This run uses the IHP SG13G2 PDK with a modified .lib file. The gates' delay, capacitance and power values were changed, so the results differ from those of the original IHP SG13G2. The other PDK files (.lef, .gds, wire RC) are unchanged.

## src/rtl/axi_llc_tag_march_bist.sv

```systemverilog
`default_nettype none
// ============================================================================
// Module   : axi_llc_tag_march_bist
// Purpose  : March-test BIST engine for the LLC tag SRAM; all ways are
//            written with a broadcast pattern and checked in parallel.
// Revision : 1.0 - initial release
// ============================================================================
module axi_llc_tag_march_bist #(
    parameter int IndexWidth   = 6,
    parameter int NumWays      = 8,
    parameter int PatternWidth = 20,
    parameter int ReadLatency  = 1
) (
    input  logic                            clk_i,
    input  logic                            rst_i,
    input  logic                            start_i,
    output logic                            ready_o,
    input  logic [1:0]                      mode_i,
    input  logic                            checker_i,
    output logic                            req_o,
    output logic                            we_o,
    output logic [IndexWidth-1:0]           index_o,
    output logic [PatternWidth-1:0]         wdata_o,
    input  logic [NumWays*PatternWidth-1:0] rdata_i,
    output logic [NumWays-1:0]              bist_res_o,
    output logic                            busy_o,
    output logic                            eoc_o
);

    localparam logic [1:0]            c_mode_x  = 2'd1;
    localparam logic [1:0]            c_mode_cm = 2'd2;
    localparam int                    c_cnt_w   = 3;
    localparam logic [c_cnt_w-1:0]    c_cnt_one = 1;
    localparam logic [IndexWidth-1:0] c_idx_max = '1;
    localparam logic [IndexWidth-1:0] c_idx_one = 1;

    typedef enum logic [1:0] {
        ST_IDLE  = 2'd0,
        ST_RUN   = 2'd1,
        ST_DRAIN = 2'd2,
        ST_DONE  = 2'd3
    } state_t;

    state_t                  r_state;
    logic [1:0]              r_mode;
    logic                    r_checker;
    logic [2:0]              r_elem;
    logic [IndexWidth-1:0]   r_idx;
    logic                    r_phase;
    logic [c_cnt_w-1:0]      r_cnt;
    logic                    r_req;
    logic                    r_we;
    logic                    r_eoc;
    logic [IndexWidth-1:0]   r_index;
    logic [PatternWidth-1:0] r_wdata;
    logic [PatternWidth-1:0] r_rexp;
    logic [NumWays-1:0]      r_res;
    logic [ReadLatency:1]    r_pv;
    logic [PatternWidth-1:0] r_pexp [1:ReadLatency];

    // Element descriptor: {last, has_rd, has_wr, pol, down}. For read/write
    // elements pol is the read polarity and the write uses its inverse.
    function automatic logic [4:0] elem_desc(input logic [1:0] mode, input logic [2:0] elem);
        logic [4:0] d;
        d = 5'b10100;
        case (mode)
            c_mode_x: begin
                case (elem)
                    3'd0:    d = 5'b00100;
                    3'd1:    d = 5'b01100;
                    3'd2:    d = 5'b01111;
                    default: d = 5'b11000;
                endcase
            end
            c_mode_cm: begin
                case (elem)
                    3'd0:    d = 5'b00100;
                    3'd1:    d = 5'b01100;
                    3'd2:    d = 5'b01110;
                    3'd3:    d = 5'b01101;
                    3'd4:    d = 5'b01111;
                    default: d = 5'b11000;
                endcase
            end
            default: d = 5'b10100;
        endcase
        return d;
    endfunction

    logic [PatternWidth-1:0] w_pat;

    generate
        for (genvar k = 0; k < PatternWidth; k++) begin : g_pat
            assign w_pat[k] = ((k % 2) == 0);
        end
    endgenerate

    logic                    w_accept;
    logic                    w_load;
    logic [1:0]              w_mode;
    logic                    w_checker;
    logic [4:0]              w_cur_desc;
    logic [4:0]              w_step_desc;
    logic [4:0]              w_nxt_desc;
    logic                    w_rw;
    logic                    w_idx_end;
    logic                    w_run_last;
    logic [2:0]              w_nxt_elem;
    logic [IndexWidth-1:0]   w_nxt_idx;
    logic                    w_nxt_phase;
    logic                    w_nxt_wr;
    logic                    w_nxt_pol;
    logic [PatternWidth-1:0] w_nxt_word;
    logic [NumWays-1:0]      w_mis;
    logic                    w_unused;

    assign w_accept    = (r_state == ST_IDLE) && start_i;
    assign w_mode      = w_accept ? mode_i : r_mode;
    assign w_checker   = w_accept ? checker_i : r_checker;
    assign w_cur_desc  = elem_desc(r_mode, r_elem);
    assign w_step_desc = elem_desc(r_mode, r_elem + 3'd1);
    assign w_rw        = w_cur_desc[3] & w_cur_desc[2];
    assign w_idx_end   = w_cur_desc[0] ? (r_idx == '0) : (r_idx == c_idx_max);
    assign w_run_last  = w_cur_desc[4] & w_idx_end & (r_phase | ~w_rw);
    assign w_load      = w_accept || ((r_state == ST_RUN) && !w_run_last);

    // Next-op sequencer: a read/write element stays on its index for the
    // write half, element boundaries jump straight to the next start index.
    always_comb begin
        w_nxt_elem  = r_elem;
        w_nxt_idx   = r_idx;
        w_nxt_phase = 1'b0;
        if (w_accept) begin
            w_nxt_elem = 3'd0;
            w_nxt_idx  = '0;
        end else if (w_rw && !r_phase) begin
            w_nxt_phase = 1'b1;
        end else if (w_idx_end) begin
            w_nxt_elem = r_elem + 3'd1;
            w_nxt_idx  = w_step_desc[0] ? c_idx_max : '0;
        end else if (w_cur_desc[0]) begin
            w_nxt_idx = r_idx - c_idx_one;
        end else begin
            w_nxt_idx = r_idx + c_idx_one;
        end
    end

    assign w_nxt_desc = elem_desc(w_mode, w_nxt_elem);
    assign w_nxt_wr   = w_nxt_desc[2] & (w_nxt_phase | ~w_nxt_desc[3]);
    assign w_nxt_pol  = w_nxt_desc[1] ^ (w_nxt_wr & w_nxt_desc[3]);
    assign w_nxt_word = (w_checker ? (w_pat ^ {PatternWidth{w_nxt_idx[0]}}) : '0)
                        ^ {PatternWidth{w_nxt_pol}};

    generate
        for (genvar w = 0; w < NumWays; w++) begin : g_way
            assign w_mis[w] = (rdata_i[w*PatternWidth +: PatternWidth] != r_pexp[ReadLatency]);
        end
    endgenerate

    assign w_unused = ^{w_cur_desc[1], w_step_desc[4:1], w_nxt_desc[4], w_nxt_desc[0]};

    always_ff @(posedge clk_i) begin
        if (rst_i) begin
            r_state   <= ST_IDLE;
            r_mode    <= 2'd0;
            r_checker <= 1'b0;
            r_elem    <= 3'd0;
            r_idx     <= '0;
            r_phase   <= 1'b0;
            r_cnt     <= '0;
            r_req     <= 1'b0;
            r_we      <= 1'b0;
            r_eoc     <= 1'b0;
            r_index   <= '0;
            r_wdata   <= '0;
            r_rexp    <= '0;
            r_res     <= '0;
            r_pv      <= '0;
            for (int k = 1; k <= ReadLatency; k++) begin
                r_pexp[k] <= '0;
            end
        end else begin
            r_eoc     <= 1'b0;
            r_pv[1]   <= r_req & ~r_we;
            r_pexp[1] <= r_rexp;
            for (int k = 2; k <= ReadLatency; k++) begin
                r_pv[k]   <= r_pv[k-1];
                r_pexp[k] <= r_pexp[k-1];
            end
            if (r_pv[ReadLatency]) begin
                r_res <= r_res | w_mis;
            end

            if (w_load) begin
                r_elem  <= w_nxt_elem;
                r_idx   <= w_nxt_idx;
                r_phase <= w_nxt_phase;
                r_req   <= 1'b1;
                r_we    <= w_nxt_wr;
                r_index <= w_nxt_idx;
                r_wdata <= w_nxt_wr ? w_nxt_word : '0;
                r_rexp  <= w_nxt_wr ? '0 : w_nxt_word;
            end else begin
                r_elem  <= 3'd0;
                r_idx   <= '0;
                r_phase <= 1'b0;
                r_req   <= 1'b0;
                r_we    <= 1'b0;
                r_index <= '0;
                r_wdata <= '0;
                r_rexp  <= '0;
            end

            case (r_state)
                ST_IDLE: begin
                    if (start_i) begin
                        r_state   <= ST_RUN;
                        r_mode    <= mode_i;
                        r_checker <= checker_i;
                        r_res     <= '0;
                    end
                end
                ST_RUN: begin
                    if (w_run_last) begin
                        r_state <= ST_DRAIN;
                        r_cnt   <= c_cnt_w'(ReadLatency - 1);
                    end
                end
                ST_DRAIN: begin
                    if (r_cnt == '0) begin
                        r_state <= ST_DONE;
                        r_eoc   <= 1'b1;
                    end else begin
                        r_cnt <= r_cnt - c_cnt_one;
                    end
                end
                ST_DONE: begin
                    r_state <= ST_IDLE;
                end
                default: begin
                    r_state <= ST_IDLE;
                end
            endcase
        end
    end

    assign ready_o    = (r_state == ST_IDLE);
    assign busy_o     = (r_state != ST_IDLE);
    assign req_o      = r_req;
    assign we_o       = r_we;
    assign index_o    = r_index;
    assign wdata_o    = r_wdata;
    assign eoc_o      = r_eoc;
    assign bist_res_o = r_res;

endmodule
`default_nettype wire

```

## config.mk

```make
export PLATFORM = ihp-sg13g2
export DESIGN_NAME = axi_llc_tag_march_bist
export DESIGN_NICKNAME = d
export VERILOG_FILES = /design/src/rtl/axi_llc_tag_march_bist.sv
export SDC_FILE = /design/constraint.sdc
export NUM_CORES = 1
export LEC_CHECK = 0
export BUFFER_PORTS_ARGS = -buffer_cell sg13g2_buf_4
export CORE_UTILIZATION = 42
export DETAILED_ROUTE_END_ITERATION = 8
export GPL_TIMING_DRIVEN = 0
export LIB_FILES = /design/modified/sg13g2_stdcell_typ_1p20V_25C.lib
export PLACE_DENSITY = 0.89
export SYNTH_ARGS = -nofsm -noshare
export SYNTH_HDL_FRONTEND = slang
export SYNTH_SLANG_ARGS = --single-unit
export TNS_END_PERCENT = 10
```

## constraint.sdc

```tcl
create_clock -name clk_i -period 1.3 [get_ports clk_i]
set_input_delay 0.26 -clock clk_i [delete_from_list [all_inputs] [get_ports clk_i]]
set_output_delay 0.26 -clock clk_i [all_outputs]
set_load 0.03 [all_outputs]
```

## ihp-sg13g2_excerpts/config.mk

```make
# Some lines of ihp-sg13g2/config.mk
# The design's config.mk overrides what is set with ?=.
export DONT_USE_CELLS += \
sg13g2_lgcp_1 \
sg13g2_sighold \
sg13g2_slgcp_1 \
sg13g2_dfrbp_2
export MIN_ROUTING_LAYER    ?= Metal2
export MAX_ROUTING_LAYER    ?= Metal5
```

## ihp-sg13g2_excerpts/tech.lef

```lef
# Some lines of ihp-sg13g2/lef/sg13g2_tech.lef
LAYER Metal2
  TYPE ROUTING ;
  DIRECTION VERTICAL ;
  PITCH 0.48 ;
  WIDTH 0.20 ;
END Metal2
LAYER Metal3
  TYPE ROUTING ;
  DIRECTION HORIZONTAL ;
  PITCH 0.42 ;
  WIDTH 0.20 ;
END Metal3
LAYER Metal4
  TYPE ROUTING ;
  DIRECTION VERTICAL ;
  PITCH 0.48 ;
  WIDTH 0.20 ;
END Metal4
LAYER Metal5
  TYPE ROUTING ;
  DIRECTION HORIZONTAL ;
  PITCH 0.42 ;
  WIDTH 0.20 ;
END Metal5
# Some lines of ihp-sg13g2/lef/sg13g2_stdcell.lef
SITE CoreSite
  CLASS CORE ;
  SIZE 0.48 BY 3.78 ;
END CoreSite
```

## ihp-sg13g2_excerpts/setRC.tcl

```tcl
# Some lines of ihp-sg13g2/setRC.tcl
# Resistance in kohm and capacitance in pF, per um of wire. Final timing uses extracted values instead.
set_layer_rc -layer Metal2 -resistance 2.53519E-03 -capacitance 1.69121E-04
set_layer_rc -layer Metal3 -resistance 1.54329E-03 -capacitance 1.82832E-04
set_layer_rc -layer Metal4 -resistance 6.31424E-04 -capacitance 1.66454E-04
set_layer_rc -layer Metal5 -resistance 6.84051E-04 -capacitance 8.57431E-05
set_wire_rc -signal -resistance 2.07259E-03 -capacitance 1.73072E-04
set_wire_rc -clock -resistance 2.48603E-03 -capacitance 1.44812E-04
```

## ihp-sg13g2_excerpts/modified/cells.lib

```liberty
/* Modified .lib (not the original IHP SG13G2 values) */
/* An excerpt, not the whole library; the values are the modified ones that the flow read. It holds,
   for a selection of cell families, the type with the most instances after synthesis of the first
   run. It also covers part of the worst setup path after layout of the first run. Some of that
   path's arcs have their delay table, with only the index points near the path's slews and loads.
   Where several tables fit an arc's edges, the slowest sets its delay; tables that set no delay on
   this path are left out. The other tables are samples, cut to their first index points. Other
   cells, attributes and tables are omitted. */
/* /design/modified/sg13g2_stdcell_typ_1p20V_25C.lib (modified) */
library (sg13g2_stdcell_typ_1p20V_25C) {
  delay_model : table_lookup;
  capacitive_load_unit (1,pf);
  leakage_power_unit : "1pW";
  time_unit : "1ns";
  voltage_unit : "1V";
  nom_voltage : 1.2;
  power_lut_template (POWER_7x7ds1) {
    variable_1 : input_transition_time;
    variable_2 : total_output_net_capacitance;
  }
  lu_table_template (TIMING_DELAY_7x7ds1) {
    variable_1 : input_net_transition;
    variable_2 : total_output_net_capacitance;
  }
  power_lut_template (passive_POWER_7x1ds1) {
    variable_1 : input_transition_time;
  }
  cell (sg13g2_a21oi_1) {
    area : 9.072;
    cell_leakage_power : 78.9891;
    pin (Y) {
      direction : "output";
      function : "!((A1*A2)+B1)";
      max_capacitance : 0.3;
    }
    pin (A1) {
      direction : "input";
      capacitance : 0.00226044;
    }
    pin (A2) {
      direction : "input";
      capacitance : 0.00228712;
    }
    pin (B1) {
      direction : "input";
      capacitance : 0.00215872;
    }
  }
  cell (sg13g2_a21oi_2) {
    area : 14.5152;
    pin (Y) {
      direction : "output";
      function : "!((A1*A2)+B1)";
      max_capacitance : 0.6;
      timing () {
        related_pin : "A2";
        timing_sense : negative_unate;
        timing_type : combinational;
        cell_rise (TIMING_DELAY_7x7ds1) {
          index_1 ("0.0186, 0.0966, 0.174");
          index_2 ("0.001, 0.0468");
          values ( \
            "0.0346769, 0.126292", \
            "0.053413, 0.148822", \
            "0.0642839, 0.16775" \
          );
        }
      }
    }
    pin (A1) {
      direction : "input";
      capacitance : 0.00435978;
    }
    pin (A2) {
      direction : "input";
      capacitance : 0.00456021;
    }
    pin (B1) {
      direction : "input";
      capacitance : 0.00423008;
    }
  }
  cell (sg13g2_and2_1) {
    area : 9.072;
    cell_leakage_power : 195.406;
    pin (X) {
      direction : "output";
      function : "(A*B)";
      max_capacitance : 0.3;
      timing () {
        related_pin : "B";
        timing_sense : positive_unate;
        timing_type : combinational;
        cell_fall (TIMING_DELAY_7x7ds1) {
          index_1 ("0.0186, 0.0966, 0.174");
          index_2 ("0.001, 0.0234");
          values ( \
            "0.0509992, 0.0979109", \
            "0.0808137, 0.128664", \
            "0.100315, 0.149285" \
          );
        }
      }
    }
    pin (A) {
      direction : "input";
      capacitance : 0.00223745;
    }
    pin (B) {
      direction : "input";
      capacitance : 0.00223179;
    }
  }
  cell (sg13g2_buf_1) {
    area : 7.2576;
    cell_leakage_power : 79.4282;
    pin (X) {
      direction : "output";
      function : "A";
      max_capacitance : 0.3;
    }
    pin (A) {
      direction : "input";
      capacitance : 0.00217285;
    }
  }
  cell (sg13g2_buf_2) {
    area : 9.072;
    pin (X) {
      direction : "output";
      function : "A";
      max_capacitance : 0.6;
      timing () {
        related_pin : "A";
        timing_sense : positive_unate;
        timing_type : combinational;
        cell_rise (TIMING_DELAY_7x7ds1) {
          index_1 ("0.0186, 0.0966");
          index_2 ("0.001, 0.0468");
          values ( \
            "0.0560683, 0.126202", \
            "0.0935084, 0.164723" \
          );
        }
      }
    }
    pin (A) {
      direction : "input";
      capacitance : 0.00251449;
    }
  }
  cell (sg13g2_dfrbpq_1) {
    area : 48.9888;
    cell_leakage_power : 500.306;
    pin (Q) {
      direction : "output";
      function : "IQ";
      max_capacitance : 0.3;
      timing () {
        related_pin : "CLK";
        timing_sense : non_unate;
        timing_type : rising_edge;
        cell_fall (TIMING_DELAY_7x7ds1) {
          index_1 ("0.0186, 0.0966, 0.174");
          index_2 ("0.001, 0.0234");
          values ( \
            "0.0833139, 0.112924", \
            "0.103623, 0.133301", \
            "0.117276, 0.146938" \
          );
        }
      }
    }
    pin (CLK) {
      direction : "input";
      capacitance : 0.0026035;
      internal_power () {
        rise_power (passive_POWER_7x1ds1) {
          index_1 ("0.0186, 0.0966");
          values ( \
            "0.00751182, 0.00724914" \
          );
        }
      }
    }
    pin (D) {
      direction : "input";
      capacitance : 0.00133444;
    }
    pin (RESET_B) {
      direction : "input";
      capacitance : 0.00478146;
    }
    ff (IQ,IQN) {
      clear : "RESET_B'";
      clocked_on : "CLK";
      next_state : "D";
    }
  }
  cell (sg13g2_inv_1) {
    area : 5.4432;
    cell_leakage_power : 84.4243;
    pin (Y) {
      direction : "output";
      function : "!(A)";
      max_capacitance : 0.3;
      timing () {
        related_pin : "A";
        timing_sense : negative_unate;
        timing_type : combinational;
        cell_rise (TIMING_DELAY_7x7ds1) {
          index_1 ("0.0186, 0.0966, 0.174");
          index_2 ("0.001, 0.0234, 0.039");
          values ( \
            "0.0160405, 0.0662196, 0.0999469", \
            "0.0310701, 0.0993556, 0.134427", \
            "0.0385783, 0.125603, 0.164765" \
          );
        }
      }
    }
    pin (A) {
      direction : "input";
      capacitance : 0.00255203;
    }
  }
  cell (sg13g2_mux2_1) {
    area : 18.144;
    cell_leakage_power : 177.364;
    pin (X) {
      direction : "output";
      function : "(!S*A0)+(S*A1)";
      max_capacitance : 0.3;
    }
    pin (A0) {
      direction : "input";
      capacitance : 0.0025303;
    }
    pin (A1) {
      direction : "input";
      capacitance : 0.002625;
    }
    pin (S) {
      direction : "input";
      capacitance : 0.00459578;
    }
  }
  cell (sg13g2_mux2_2) {
    area : 19.9584;
    pin (X) {
      direction : "output";
      function : "(!S*A0)+(S*A1)";
      max_capacitance : 0.6;
      timing () {
        related_pin : "S";
        timing_sense : negative_unate;
        timing_type : combinational;
        when : "(A0 * !A1)";
        cell_fall (TIMING_DELAY_7x7ds1) {
          index_1 ("0.0186, 0.0966");
          index_2 ("0.001, 0.0468");
          values ( \
            "0.11837, 0.17653", \
            "0.143055, 0.201401" \
          );
        }
      }
    }
    pin (A0) {
      direction : "input";
      capacitance : 0.00252259;
    }
    pin (A1) {
      direction : "input";
      capacitance : 0.0026165;
    }
    pin (S) {
      direction : "input";
      capacitance : 0.00458838;
    }
  }
  cell (sg13g2_nand2_1) {
    area : 7.2576;
    cell_leakage_power : 75.5584;
    pin (Y) {
      direction : "output";
      function : "!(A*B)";
      max_capacitance : 0.3;
      timing () {
        related_pin : "A";
        timing_sense : negative_unate;
        timing_type : combinational;
        cell_rise (TIMING_DELAY_7x7ds1) {
          index_1 ("0.0186, 0.0966, 0.174");
          index_2 ("0.001, 0.0234, 0.039");
          values ( \
            "0.0120405, 0.046036, 0.0689509", \
            "0.023164, 0.0686419, 0.0923742", \
            "0.028715, 0.0865532, 0.11312" \
          );
        }
      }
      internal_power () {
        related_pin : "B";
        rise_power (POWER_7x7ds1) {
          index_1 ("0.0186, 0.0966");
          index_2 ("0.001, 0.0234");
          values ( \
            "0.00199488, 0.00214576", \
            "0.00183887, 0.00200654" \
          );
        }
      }
    }
    pin (A) {
      direction : "input";
      capacitance : 0.00251076;
    }
    pin (B) {
      direction : "input";
      capacitance : 0.00259096;
    }
  }
  cell (sg13g2_nor4_1) {
    area : 10.8864;
    cell_leakage_power : 67.838;
    pin (Y) {
      direction : "output";
      function : "!(A+B+C+D)";
      max_capacitance : 0.3;
      timing () {
        related_pin : "A";
        timing_sense : negative_unate;
        timing_type : combinational;
        cell_rise (TIMING_DELAY_7x7ds1) {
          index_1 ("0.0186, 0.0966, 0.174");
          index_2 ("0.001, 0.0234, 0.039");
          values ( \
            "0.0996482, 0.329038, 0.486734", \
            "0.121398, 0.351459, 0.509554", \
            "0.13589, 0.368065, 0.526473" \
          );
        }
      }
      internal_power () {
        related_pin : "D";
        rise_power (POWER_7x7ds1) {
          index_1 ("0.0186, 0.0966");
          index_2 ("0.001, 0.0234");
          values ( \
            "0.00406482, 0.00441099", \
            "0.0038742, 0.00415016" \
          );
        }
      }
    }
    pin (A) {
      direction : "input";
      capacitance : 0.00241927;
    }
    pin (B) {
      direction : "input";
      capacitance : 0.00243243;
    }
    pin (C) {
      direction : "input";
      capacitance : 0.00240759;
    }
    pin (D) {
      direction : "input";
      capacitance : 0.0022944;
    }
  }
  cell (sg13g2_o21ai_1) {
    area : 9.072;
    cell_leakage_power : 127.906;
    pin (Y) {
      direction : "output";
      function : "!((A1+A2)*B1)";
      max_capacitance : 0.3;
      timing () {
        related_pin : "A2";
        timing_sense : negative_unate;
        timing_type : combinational;
        cell_rise (TIMING_DELAY_7x7ds1) {
          index_1 ("0.0186, 0.0966");
          index_2 ("0.001, 0.0234, 0.039");
          values ( \
            "0.0462022, 0.170928, 0.255751", \
            "0.0694389, 0.199074, 0.284176" \
          );
        }
      }
    }
    pin (A1) {
      direction : "input";
      capacitance : 0.00313554;
    }
    pin (A2) {
      direction : "input";
      capacitance : 0.00310676;
    }
    pin (B1) {
      direction : "input";
      capacitance : 0.00298496;
    }
  }
  cell (sg13g2_or2_1) {
    area : 9.072;
    cell_leakage_power : 78.1286;
    pin (X) {
      direction : "output";
      function : "(A+B)";
      max_capacitance : 0.3;
      timing () {
        related_pin : "A";
        timing_sense : positive_unate;
        timing_type : combinational;
        cell_fall (TIMING_DELAY_7x7ds1) {
          index_1 ("0.0186, 0.0966, 0.174");
          index_2 ("0.001, 0.0234");
          values ( \
            "0.0612007, 0.103868", \
            "0.0805781, 0.123788", \
            "0.0941127, 0.138434" \
          );
        }
      }
    }
    pin (A) {
      direction : "input";
      capacitance : 0.00199969;
    }
    pin (B) {
      direction : "input";
      capacitance : 0.00186067;
    }
  }
  cell (sg13g2_tiehi) {
    area : 7.2576;
    cell_leakage_power : 42.9689;
    pin (L_HI) {
      direction : "output";
      function : "1";
    }
  }
  cell (sg13g2_xnor2_1) {
    area : 14.5152;
    cell_leakage_power : 214.244;
    pin (Y) {
      direction : "output";
      function : "!(A^B)";
      max_capacitance : 0.3;
      timing () {
        related_pin : "A";
        timing_sense : non_unate;
        timing_type : combinational;
        cell_rise (TIMING_DELAY_7x7ds1) {
          index_1 ("0.0186, 0.0966, 0.174");
          index_2 ("0.001, 0.0234, 0.039");
          values ( \
            "0.0527642, 0.180823, 0.268057", \
            "0.0794797, 0.212026, 0.299613", \
            "0.0960758, 0.238976, 0.32732" \
          );
        }
      }
    }
    pin (A) {
      direction : "input";
      capacitance : 0.0047223;
    }
    pin (B) {
      direction : "input";
      capacitance : 0.00427418;
    }
  }
}
```

(results with the modified .lib)
# == Cells and area after synthesis of the first run, for the excerpt's cell types ==
# synth_cells_by_type
lib_cell,count,area_um2
nand2_1,45,326.6
nor4_1,43,468.1
dfrbpq_1,36,1763.6
o21ai_1,31,281.2
buf_1,30,217.7
a21oi_1,23,208.7
inv_1,10,54.4
mux2_1,9,163.3
and2_1,8,72.6
or2_1,5,45.4
buf_2,4,36.3
xnor2_1,3,43.5
mux2_2,1,20.0
tiehi,1,7.3
types not in the excerpt (18),163,1649.1
all cells,412,5357.8

# == Worst setup path after layout of the first run, arc by arc ==
# Extracted parasitics: loads include the wires, and delays are computed at the effective capacitance, not at the whole load.
# layout_launch
path_type,register -> register
launch_clk_at_ns,0.2210
# layout_arcs
lib_cell,arc,edge_in_out,input_wire_delay_ns,in_slew_ns,load_pF,arc_delay_ns
dfrbpq_1,CLK->Q,rise->fall,0.0000,0.0356,0.0091,0.0984
buf_8,A->X,fall->fall,0.0001,0.0198,0.0192,0.0700
buf_8,A->X,fall->fall,0.0001,0.0225,0.0330,0.0760
or2_1,A->X,fall->fall,0.0004,0.0272,0.0177,0.0950
mux2_1,A0->X,fall->fall,0.0003,0.0469,0.0051,0.0905
o21ai_1,A2->Y,fall->rise,0.0000,0.0298,0.0083,0.0902
mux2_2,S->X,rise->fall,0.0001,0.0914,0.0302,0.1784
and2_1,B->X,fall->fall,0.0002,0.0582,0.0036,0.0715
a221oi_1,A1->Y,fall->rise,0.0000,0.0192,0.0044,0.0935
buf_2,A->X,rise->rise,0.0000,0.0840,0.0262,0.1263
mux2_1,S->X,rise->fall,0.0005,0.0642,0.0090,0.1345
a21oi_2,A2->Y,fall->rise,0.0001,0.0378,0.0051,0.0476
# layout_capture
arrival_time_ns,1.3948
required_time_ns,1.4618
path_slack_ns,0.0670

(results with the modified .lib)
==> impl_metrics.py, run 1 <==
metrics = {
    "outcome": {
        "outcome": "finished, final reports clean",
    },
    "synthesis": {
        "synth_top_area_cell": "dfrbpq_1",
        "netlist_instances": 412,
        "synthTopCellsByArea": "dfrbpq_1 (33%), nor4_1 (8.7%), nand4_1 (7.3%)",
        "synth_cell_types": 32,
        "yosysMostFrequentCell": "nand2_1",
        "yosysWarnings": 1,
        "syn_area_um2": 5358,
        "ys.flop_type": "dfrbpq_1",
        "synth_seq_area_share_pct": 32.92,
        "post_synth_most_frequent_cells": "nand2_1 (45), nor4_1 (43), dfrbpq_1 (36), nand4_1 (36), nor2_1 (33)",
        "yosysTopAreaCellShare_pct": 32.92,
        "ys_seq_elements": 36,
        "syn_avg_cell_area_um2": 13.00,
    },
    "global_routing": {
        "grt-busiest-layer": "Metal2",
        "metal3_usage_pct": 19.33,
        "track_usage_pct": 11.42,
        "grt_max_degree": 9,
        "antenna_found_initial": 0,
        "grt_pass1_vias": 3796,
        "grt_pass1_wl_mm": 27.80,
        "grt_use_metal2_pct": 26.74,
        "use_metal4_pct": 0.4633,
        "grt_overflow": 0,
    },
    "layout": {
        "drive_gt1_share_pct": 34.96,
        "final_nets": 839,
        "fin_area_um2": 8900,
        "finish.utilization_pct": 72.28,
        "antenna_cells": 0,
        "area_growth_pct": 66.10,
        "nFillCells": 581,
    },
    "clock_network": {
        "cts_root_buf": "buf_4",
        "clock-sinks": 36,
        "h-tree-depth": 3,
        "numCtsBuffers": 9,
        "clk_latency_ns": 0.23,
        "cts_tree": "done",
        "ctsLongestPathBuffers": 2,
        "cts.reportedPaths.clkPinSlew_ns": 0.04,
    },
    "pwr": {
        "finalPower_uw": 1909,
        "p_leak_uw": 0.2202,
        "ir_drop_mv": 4.258,
        "p_per_area_nw_per_um2": 214.5,
    },
    "timing": {
        "hold_violations": 0,
        "max_freq_ghz": 0.8110,
        "fin_crit_sh_pct": 94.84,
        "rsz0062_at_grt": "no",
        "finalCriticalPeriod_ns": 1.233,
        "clock_skew_ns": 0.005486,
        "drv_slew": 0,
        "fanout_violations": 0,
        "timing.final.ws_setup_ns": 0.06702,
        "setup_tns_ns": 0,
        "slew_headroom_pct": 90.53,
        "final-setup-viol-count": 0,
        "tightestPinTransition_ns": 0.2374,
    },
    "placement": {
        "place.gp.congestion": 0.5612,
        "port_buffers": 204,
        "hpwl_mm": 16.77,
        "pre_cts_ws_ns": -0.2455,
        "dpl_cell_area_um2": 8660,
    },
    "routing": {
        "drc": 0,
        "ant_nets": 0,
        "totalWireLength_mm": 18.76,
        "drt_first_iter_violations": 230,
        "routed-via-count": 4029,
        "detail_route.wl_per_cell_um": 27.79,
        "first_pass_iters": 5,
        "via_per_inst": 5.969,
    },
    "min_path": {
        "min_from": "we_o",
        "min_path_type": "flip-flop to flip-flop",
        "hold_end": "r_pv",
        "holdPathStages": 1,
    },
    "setup_path": {
        "cp-start-kind": "flip-flop",
        "reg2reg_from": "r_elem[1]",
        "critPathCaptureType": "flip-flop",
        "r2r_end": "wdata_o[17]",
        "worstPathArrival_ns": 1.39,
        "required_ns": 1.46,
        "cp_max_fo": 8,
        "r2r_cells": 11,
        "crit_start": "r_elem[1]",
        "critPathKind": "flip-flop to flip-flop",
        "r2r_setup_slack_ns": 0.07,
    },
    "floorplan": {
        "placementRows": 29,
        "coreArea_um2": 12310,
        "floorplan.initialDensity_pct": 43.52,
        "die_area_um2": 21890,
        "tapCellCount": 0,
        "ios": 205,
        "die_h_um": 147.9,
        "dieWidth_um": 147.9,
    },
    "run": {
        "cap_violations": 0,
    },
}
==> critical path, stage by stage (launching register included) <==
cell and delay (ns):
dfrbpq_1 0.10, buf_8 0.07, buf_8 0.08, or2_1 0.10, mux2_1 0.09, o21ai_1 0.09, mux2_2 0.18, and2_1 0.07
a221oi_1 0.09, buf_2 0.13, mux2_1 0.13, a21oi_2 0.05
==> worst max path at each step <==
stage / to / cells past startpoint
4_1_cts: wdata_o[18] / 14
6_report: wdata_o[17] / 11
3_3_place_gp: wdata_o[17] / 12
5_1_grt: r_rexp[17] / 12
3_5_place_dp: r_elem[0] / 15
2_1_floorplan: r_rexp[17] / 12
==> state kept, by name, summed over array words and instances (netlist names) <==
name,count
r_pv,1
r_phase,1
r_state,2
r_pexp,2
index_o,6
r_checker,1
bist_res_o,8
we_o,1
r_mode,2
r_elem,3
r_rexp,2
r_cnt,3
req_o,1
eoc_o,1
wdata_o,2
==> per-layer routing <==
layer   part of all wire, %  wire, µm
Metal5                 0.25        47
Metal4                  3.7       702
Metal2                   46      8640
Metal3                   50      9369
==> cell usage in the layout, fill, tap and decap left out, drive strengths merged <==
cell / count
or4: 2
nor2: 33
and4: 2
a21o: 2
nor4: 43
and3: 2
or2: 5
nand3: 24
or3: 4
a221oi: 4
dfrbpq: 36
o21ai: 31
a21oi: 23
nor3: 31
inv: 14
nor2b: 7
nand4: 36
mux2: 10
xnor2: 3
tiehi: 36
nand3b: 1
xor2: 2
and2: 8
buf: 263
nand2: 45
a22oi: 4
nand2b: 4
==> logic make-up after synthesis <==
family | share of synthesized area, %
flops | 32.92
compound gates | 11.51
buf+inv | 7.789
mux | 3.420
xor+xnor | 1.355
other cells | 0.1355
simple gates | 42.87
==> area by class of cell <==
class / count / area (µm²) / area share (%)
plain buffers: 36 / 315.7 / 3.547
repair buffers: 218 / 3132 / 35.19
tie cells: 36 / 261.3 / 2.936
inverters: 10 / 54.43 / 0.6116
flip-flops and latches: 36 / 1765 / 19.84
multi-input cells: 326 / 3219 / 36.17
clock inverters: 4 / 21.77 / 0.2446
clock buffers: 9 / 130.6 / 1.468
==> what timing repair did <==
item | 4_1_cts | 5_1_grt
hold buffers | 0 | 0
setup endpoints to repair | 21 | 14
gates resized for setup | 13 | 10
pin swaps | 3 | 7
setup buffers | 3 | 1
==> stage by stage <==
| step | hold slack, ns | std cells |
|---|---|---|
| 6_report | 0.1450 | 675 |
| 5_1_grt | 0.1335 | 675 |
| 4_1_cts | 0.1407 | 677 |
| 3_5_place_dp | 0.1360 | 663 |
| 3_3_place_gp | 0.1327 | 651 |
| 2_1_floorplan | 0.1392 | 447 |
==> report_power, final <==
| group | switching [µW] | internal [µW] |
|---|---|---|
| sequential | 10.2 | 1040 |
| clock | 252 | 173 |
| combinational | 209 | 225 |
| total | 470 | 1440 |
No activity file was read; power rests on OpenSTA's default activity.
==> run 2: changes to the inputs <==
--- a/config.mk
+++ b/config.mk
@@ -10,7 +10,8 @@
 export DETAILED_ROUTE_END_ITERATION = 8
 export GPL_TIMING_DRIVEN = 0
 export LIB_FILES = /design/modified/sg13g2_stdcell_typ_1p20V_25C.lib
-export PLACE_DENSITY = 0.89
+export MAX_ROUTING_LAYER = Metal4
+export PLACE_DENSITY_LB_ADDON = 0.25
 export SYNTH_ARGS = -nofsm -noshare
 export SYNTH_HDL_FRONTEND = slang
 export SYNTH_SLANG_ARGS = --single-unit
(results with the modified .lib)
==> impl_metrics.py, run 2 (same netlist as run 1, synthesis figures left out) <==
metrics = {
    "global_routing": {
        "grt_max_degree": 9,
        "grt_overflow": 0,
        "grt_pass1_wl_mm": 26.63,
        "track_usage_pct": 15.10,
        "grt_pass1_vias": 3775,
        "antenna_found_initial": 0,
    },
    "setup_path": {
        "critPathKind": "flip-flop to flip-flop",
        "critPathCaptureType": "flip-flop",
        "cp_max_fo": 8,
        "worstPathArrival_ns": 1.40,
        "required_ns": 1.46,
        "cp-start-kind": "flip-flop",
    },
    "timing": {
        "setup_tns_ns": 0,
        "slew_headroom_pct": 90.00,
        "tightestPinTransition_ns": 0.2508,
        "fanout_violations": 0,
        "drv_slew": 0,
        "finalCriticalPeriod_ns": 1.233,
        "max_freq_ghz": 0.8108,
        "final-setup-viol-count": 0,
        "hold_violations": 0,
        "fin_crit_sh_pct": 94.87,
        "clock_skew_ns": 0.007308,
    },
    "clock_network": {
        "clock-sinks": 36,
        "numCtsBuffers": 9,
        "cts.reportedPaths.clkPinSlew_ns": 0.04,
        "cts_tree": "done",
        "cts_root_buf": "buf_4",
        "h-tree-depth": 3,
        "ctsLongestPathBuffers": 2,
        "clk_latency_ns": 0.23,
    },
    "layout": {
        "drive_gt1_share_pct": 34.81,
        "final_nets": 842,
        "final_common_cell": "buf_4",
        "largest_reg_flops": 8,
        "fin_area_um2": 8976,
        "multi_input_area_um2": 3226,
        "seq_area_um2": 1765,
        "finish.utilization_pct": 72.90,
        "antenna_cells": 0,
        "final_cells": 678,
        "nFillCells": 591,
        "area_growth_pct": 67.52,
        "final_cell_mix": "buf_4 (214), nand2_1 (45), buf_1 (42)",
    },
    "routing": {
        "drc": 0,
        "detail_route.wl_per_cell_um": 26.49,
        "ant_nets": 0,
        "totalWireLength_mm": 17.96,
        "drt_first_iter_violations": 200,
        "first_pass_iters": 4,
        "routed-via-count": 3917,
        "via_per_inst": 5.777,
    },
    "placement": {
        "dpl_cell_area_um2": 8660,
        "port_buffers": 204,
        "hpwl_mm": 15.75,
        "dp.cells": 663,
        "place.gp.congestion": 0.6599,
    },
    "outcome": {
        "outcome": "finished, final reports clean",
    },
    "pwr": {
        "clockPowerShare_pct": 22.2,
        "cell_internal_pwr_uw": 1438,
        "p_seq_share_pct": 55.2,
        "swShare_pct": 24.35,
        "p_per_area_nw_per_um2": 211.8,
        "p_leak_uw": 0.2159,
        "finalPower_uw": 1901,
        "combPwrFrac_pct": 22.6,
        "power_switching_uw": 462.9,
        "ir_drop_mv": 4.593,
    },
    "run": {
        "cap_violations": 0,
    },
    "floorplan": {
        "dieWidth_um": 147.9,
        "ios": 205,
        "coreArea_um2": 12310,
        "tapCellCount": 0,
        "floorplan.initialDensity_pct": 43.52,
        "die_area_um2": 21890,
        "die_h_um": 147.9,
        "placementRows": 29,
    },
    "min_path": {
        "min_path_type": "flip-flop to flip-flop",
    },
}
[run 2: cell types whose count changed in the layout (fill, tap and decap cells not counted), sizes merged]
cell	delta
buf	+3
[run 2: path summary, 6_finish.rpt]
| kind | startpoint | to | slack (ns) | cells past startpoint |
|---|---|---|---|---|
| worst min-delay path | we_o | r_pv | 0.14 | 1 |
| worst max register to register | r_elem[1] | wdata_o[18] | 0.07 | 11 |
| worst max-delay path | r_elem[1] | wdata_o[18] | 0.07 | 11 |
| worst min register to register | we_o | r_pv | 0.14 | 1 |
[run 2: repair_timing]
item / in CTS / in global routing
hold buffers: 0 / 0
gates resized for setup: 18 / 11
endpoints found under the setup margin: 21 / 14
setup buffers: 4 / 4
pin swaps: 4 / 9
[run 2: final cells by class]
type	count	share of cell area [%]
multi-input combinational	326	35.94
timing repair buffer	222	35.92
sequential	36	19.67
buffer	35	3.254
tie	36	2.911
clock buffer	9	1.455
inverter	10	0.6064
clock inverter	4	0.2426
[run 2: worst max-delay path, stage by stage, from the launching register on]
cell and delay [ns]:
dfrbpq_1 0.10, buf_8 0.07, buf_16 0.07, or2_1 0.09, mux2_1 0.09, o21ai_1 0.09
mux2_2 0.18, and2_1 0.07, a221oi_1 0.10, buf_2 0.12, mux2_1 0.14, a21oi_2 0.05
[run 2: per-layer routing]
layer   track usage (%)  routed length [µm]  vias up
Metal1                -                   -     2057
Metal3            17.26                8338      122
Metal2            27.31                9026     1738
Metal4          0.06317                 593        0
Metal5                -                   0        -
[run 2: power by group through the flow]
stage	registers (µW)	logic [µW]	clock network (µW)
floorplan	1080	117	0
global placement	1060	399	0
detailed placement	1060	419	0
CTS	1050	423	440
global route	1050	467	490
finish	1050	429	422
[run 2: stage by stage]
stage | hold slack, ns | worst slack, ns
6_report | 0.1385 | 0.06665
5_1_grt | 0.1215 | -0.01247
4_1_cts | 0.1358 | -0.004723
3_5_place_dp | 0.1339 | -0.2643
3_3_place_gp | 0.1342 | 0.02851
2_1_floorplan | 0.1392 | 0.1131
==> run 3: changes to the inputs <==
--- a/config.mk
+++ b/config.mk
@@ -6,7 +6,9 @@
 export NUM_CORES = 1
 export LEC_CHECK = 0
 export BUFFER_PORTS_ARGS = -buffer_cell sg13g2_buf_4
-export CORE_UTILIZATION = 42
+export CELL_PAD_IN_SITES_DETAIL_PLACEMENT = 1
+export CELL_PAD_IN_SITES_GLOBAL_PLACEMENT = 1
+export CORE_UTILIZATION = 29
 export DETAILED_ROUTE_END_ITERATION = 8
 export GPL_TIMING_DRIVEN = 0
 export LIB_FILES = /design/modified/sg13g2_stdcell_typ_1p20V_25C.lib
(results with the modified .lib)
==> impl_metrics.py, run 3 (same netlist as run 1, synthesis figures left out) <==
metrics = {
    "layout": {
        "final_nets": 846,
        "largest_reg_flops": 8,
        "area_growth_pct": 67.32,
        "finish.utilization_pct": 50.06,
        "antenna_cells": 0,
        "final_cells": 682,
        "final_cell_mix": "buf_4 (216), buf_1 (45), nand2_1 (45)",
        "final_common_cell": "buf_4",
        "drive_gt1_share_pct": 34.31,
        "nFillCells": 1308,
        "fin_area_um2": 8965,
    },
    "floorplan": {
        "floorplan.initialDensity_pct": 29.92,
        "placementRows": 35,
        "ios": 205,
        "die_h_um": 170.9,
        "dieWidth_um": 170.9,
        "die_area_um2": 29220,
        "coreArea_um2": 17910,
        "tapCellCount": 0,
    },
    "global_routing": {
        "antenna_found_initial": 0,
        "grt_pass1_wl_mm": 29.71,
        "track_usage_pct": 12.47,
        "grt_pass1_vias": 4213,
        "grt_max_degree": 9,
        "grt_overflow": 0,
    },
    "timing": {
        "drv_slew": 0,
        "fanout_violations": 0,
        "hold_violations": 0,
        "setup_tns_ns": 0,
        "timing.final.ws_setup_ns": 0.05945,
        "finalCriticalPeriod_ns": 1.241,
        "final-setup-viol-count": 0,
        "rsz0062_at_grt": "yes",
        "tightestPinTransition_ns": 0.2082,
        "slew_headroom_pct": 91.70,
        "fin_crit_sh_pct": 95.43,
        "max_freq_ghz": 0.8061,
        "clock_skew_ns": 0.007171,
    },
    "clock_network": {
        "numCtsBuffers": 9,
        "ctsLongestPathBuffers": 2,
        "cts_tree": "done",
        "cts.reportedPaths.clkPinSlew_ns": 0.04,
        "h-tree-depth": 3,
        "cts_root_buf": "buf_4",
        "clock-sinks": 36,
        "clk_latency_ns": 0.22,
    },
    "pwr": {
        "p_per_area_nw_per_um2": 214.6,
        "p_leak_uw": 0.4187,
        "ir_drop_mv": 2.833,
    },
    "setup_path": {
        "r2r_cells": 12,
        "critPathKind": "flip-flop to flip-flop",
        "critPathCaptureType": "flip-flop",
        "required_ns": 1.45,
        "crit_start": "r_elem[2]",
        "reg2reg_from": "r_elem[2]",
        "cp_max_fo": 8,
        "r2r_end": "wdata_o[17]",
        "r2r_setup_slack_ns": 0.06,
        "cp-start-kind": "flip-flop",
        "setup.worst_path.end": "wdata_o[17]",
        "worstPathArrival_ns": 1.39,
    },
    "placement": {
        "dpl_cell_area_um2": 8660,
        "dp.cells": 663,
        "hpwl_mm": 17.59,
        "pre_cts_ws_ns": -0.3038,
        "port_buffers": 204,
        "place.gp.congestion": 0.5980,
    },
    "outcome": {
        "outcome": "finished, final reports clean",
    },
    "routing": {
        "ant_nets": 0,
        "via_per_inst": 5.691,
        "drc": 0,
        "drt_first_iter_violations": 185,
        "detail_route.wl_per_cell_um": 29.48,
        "routed-via-count": 3881,
        "totalWireLength_mm": 20.11,
        "first_pass_iters": 4,
    },
    "min_path": {
        "min_path_type": "flip-flop to flip-flop",
    },
    "run": {
        "cap_violations": 0,
    },
}
-- run 3: cell count changes in the layout (fill, tap and decap cells not counted), moves of 2 or more --
cell    change
buf_8       -2
buf_4       +2
buf_1       +3
nor2_1      +2
nor2_2      -2
-- run 3: metal layers --
| layer | vias to the layer above | GRT usage [%] | routed length, µm |
|---|---|---|---|
| Metal5 | - | - | 0 |
| Metal4 | 0 | 0.07813 | 290 |
| Metal3 | 43 | 14.43 | 9254 |
| Metal2 | 1788 | 22.33 | 10560 |
| Metal1 | 2050 | - | - |
-- run 3: layout make-up --
type / count / area (µm²) / area share (%)
Timing Repair Buffer: 227 / 3260 / 36.37
Buffer: 34 / 268.5 / 2.995
Tie cell: 36 / 261.3 / 2.914
Clock inverter: 4 / 21.77 / 0.2429
Clock buffer: 9 / 130.6 / 1.457
Multi-Input combinational cell: 326 / 3201 / 35.70
Sequential cell: 36 / 1767 / 19.71
Inverter: 10 / 54.43 / 0.6072
-- run 3: repair_timing --
action                     in CTS  in global routing
gates resized for setup        17                  9
pin swaps                       2                 10
hold buffers                    0                  0
setup endpoints to repair      21                 16
setup buffers                   3                  8
-- run 3: worst min path at each step --
stage | startpoint | end | slack [ns] | depth (start not counted)
floorplan | r_cnt[2] | eoc_o | 0.14 | 1
global placement | we_o | r_pv | 0.14 | 1
detailed placement | we_o | r_pv | 0.15 | 1
CTS | rst_i | r_pv | 0.15 | 2
global route | mode_i[0] | r_mode[0] | 0.14 | 3
finish | we_o | r_pv | 0.15 | 1
-- run 3: report_power, final --
part / switching [µW] / internal (µW) / total [µW]
logic: 212 / 227 / 439
clock network: 261 / 173 / 434
registers: 11.1 / 1040 / 1050
total: 484 / 1440 / 1920
-- run 3: per-stage QoR --
stage          hold slack, ns  total power, µW
3_3_place_gp           0.1358             1467
4_1_cts                0.1493             1941
3_5_place_dp           0.1463             1493
5_1_grt                0.1371             2046
6_report               0.1483             1924
2_1_floorplan          0.1392             1194
-- run 3: worst max-delay path, stage by stage (launching register included) --
cell	delay, ns
dfrbpq_1	0.10
buf_1	0.11
buf_8	0.11
nor2_1	0.03
and3_1	0.07
or3_1	0.10
buf_2	0.09
buf_2	0.09
buf_4	0.10
a221oi_1	0.12
o21ai_1	0.09
mux2_1	0.11
a21oi_2	0.06
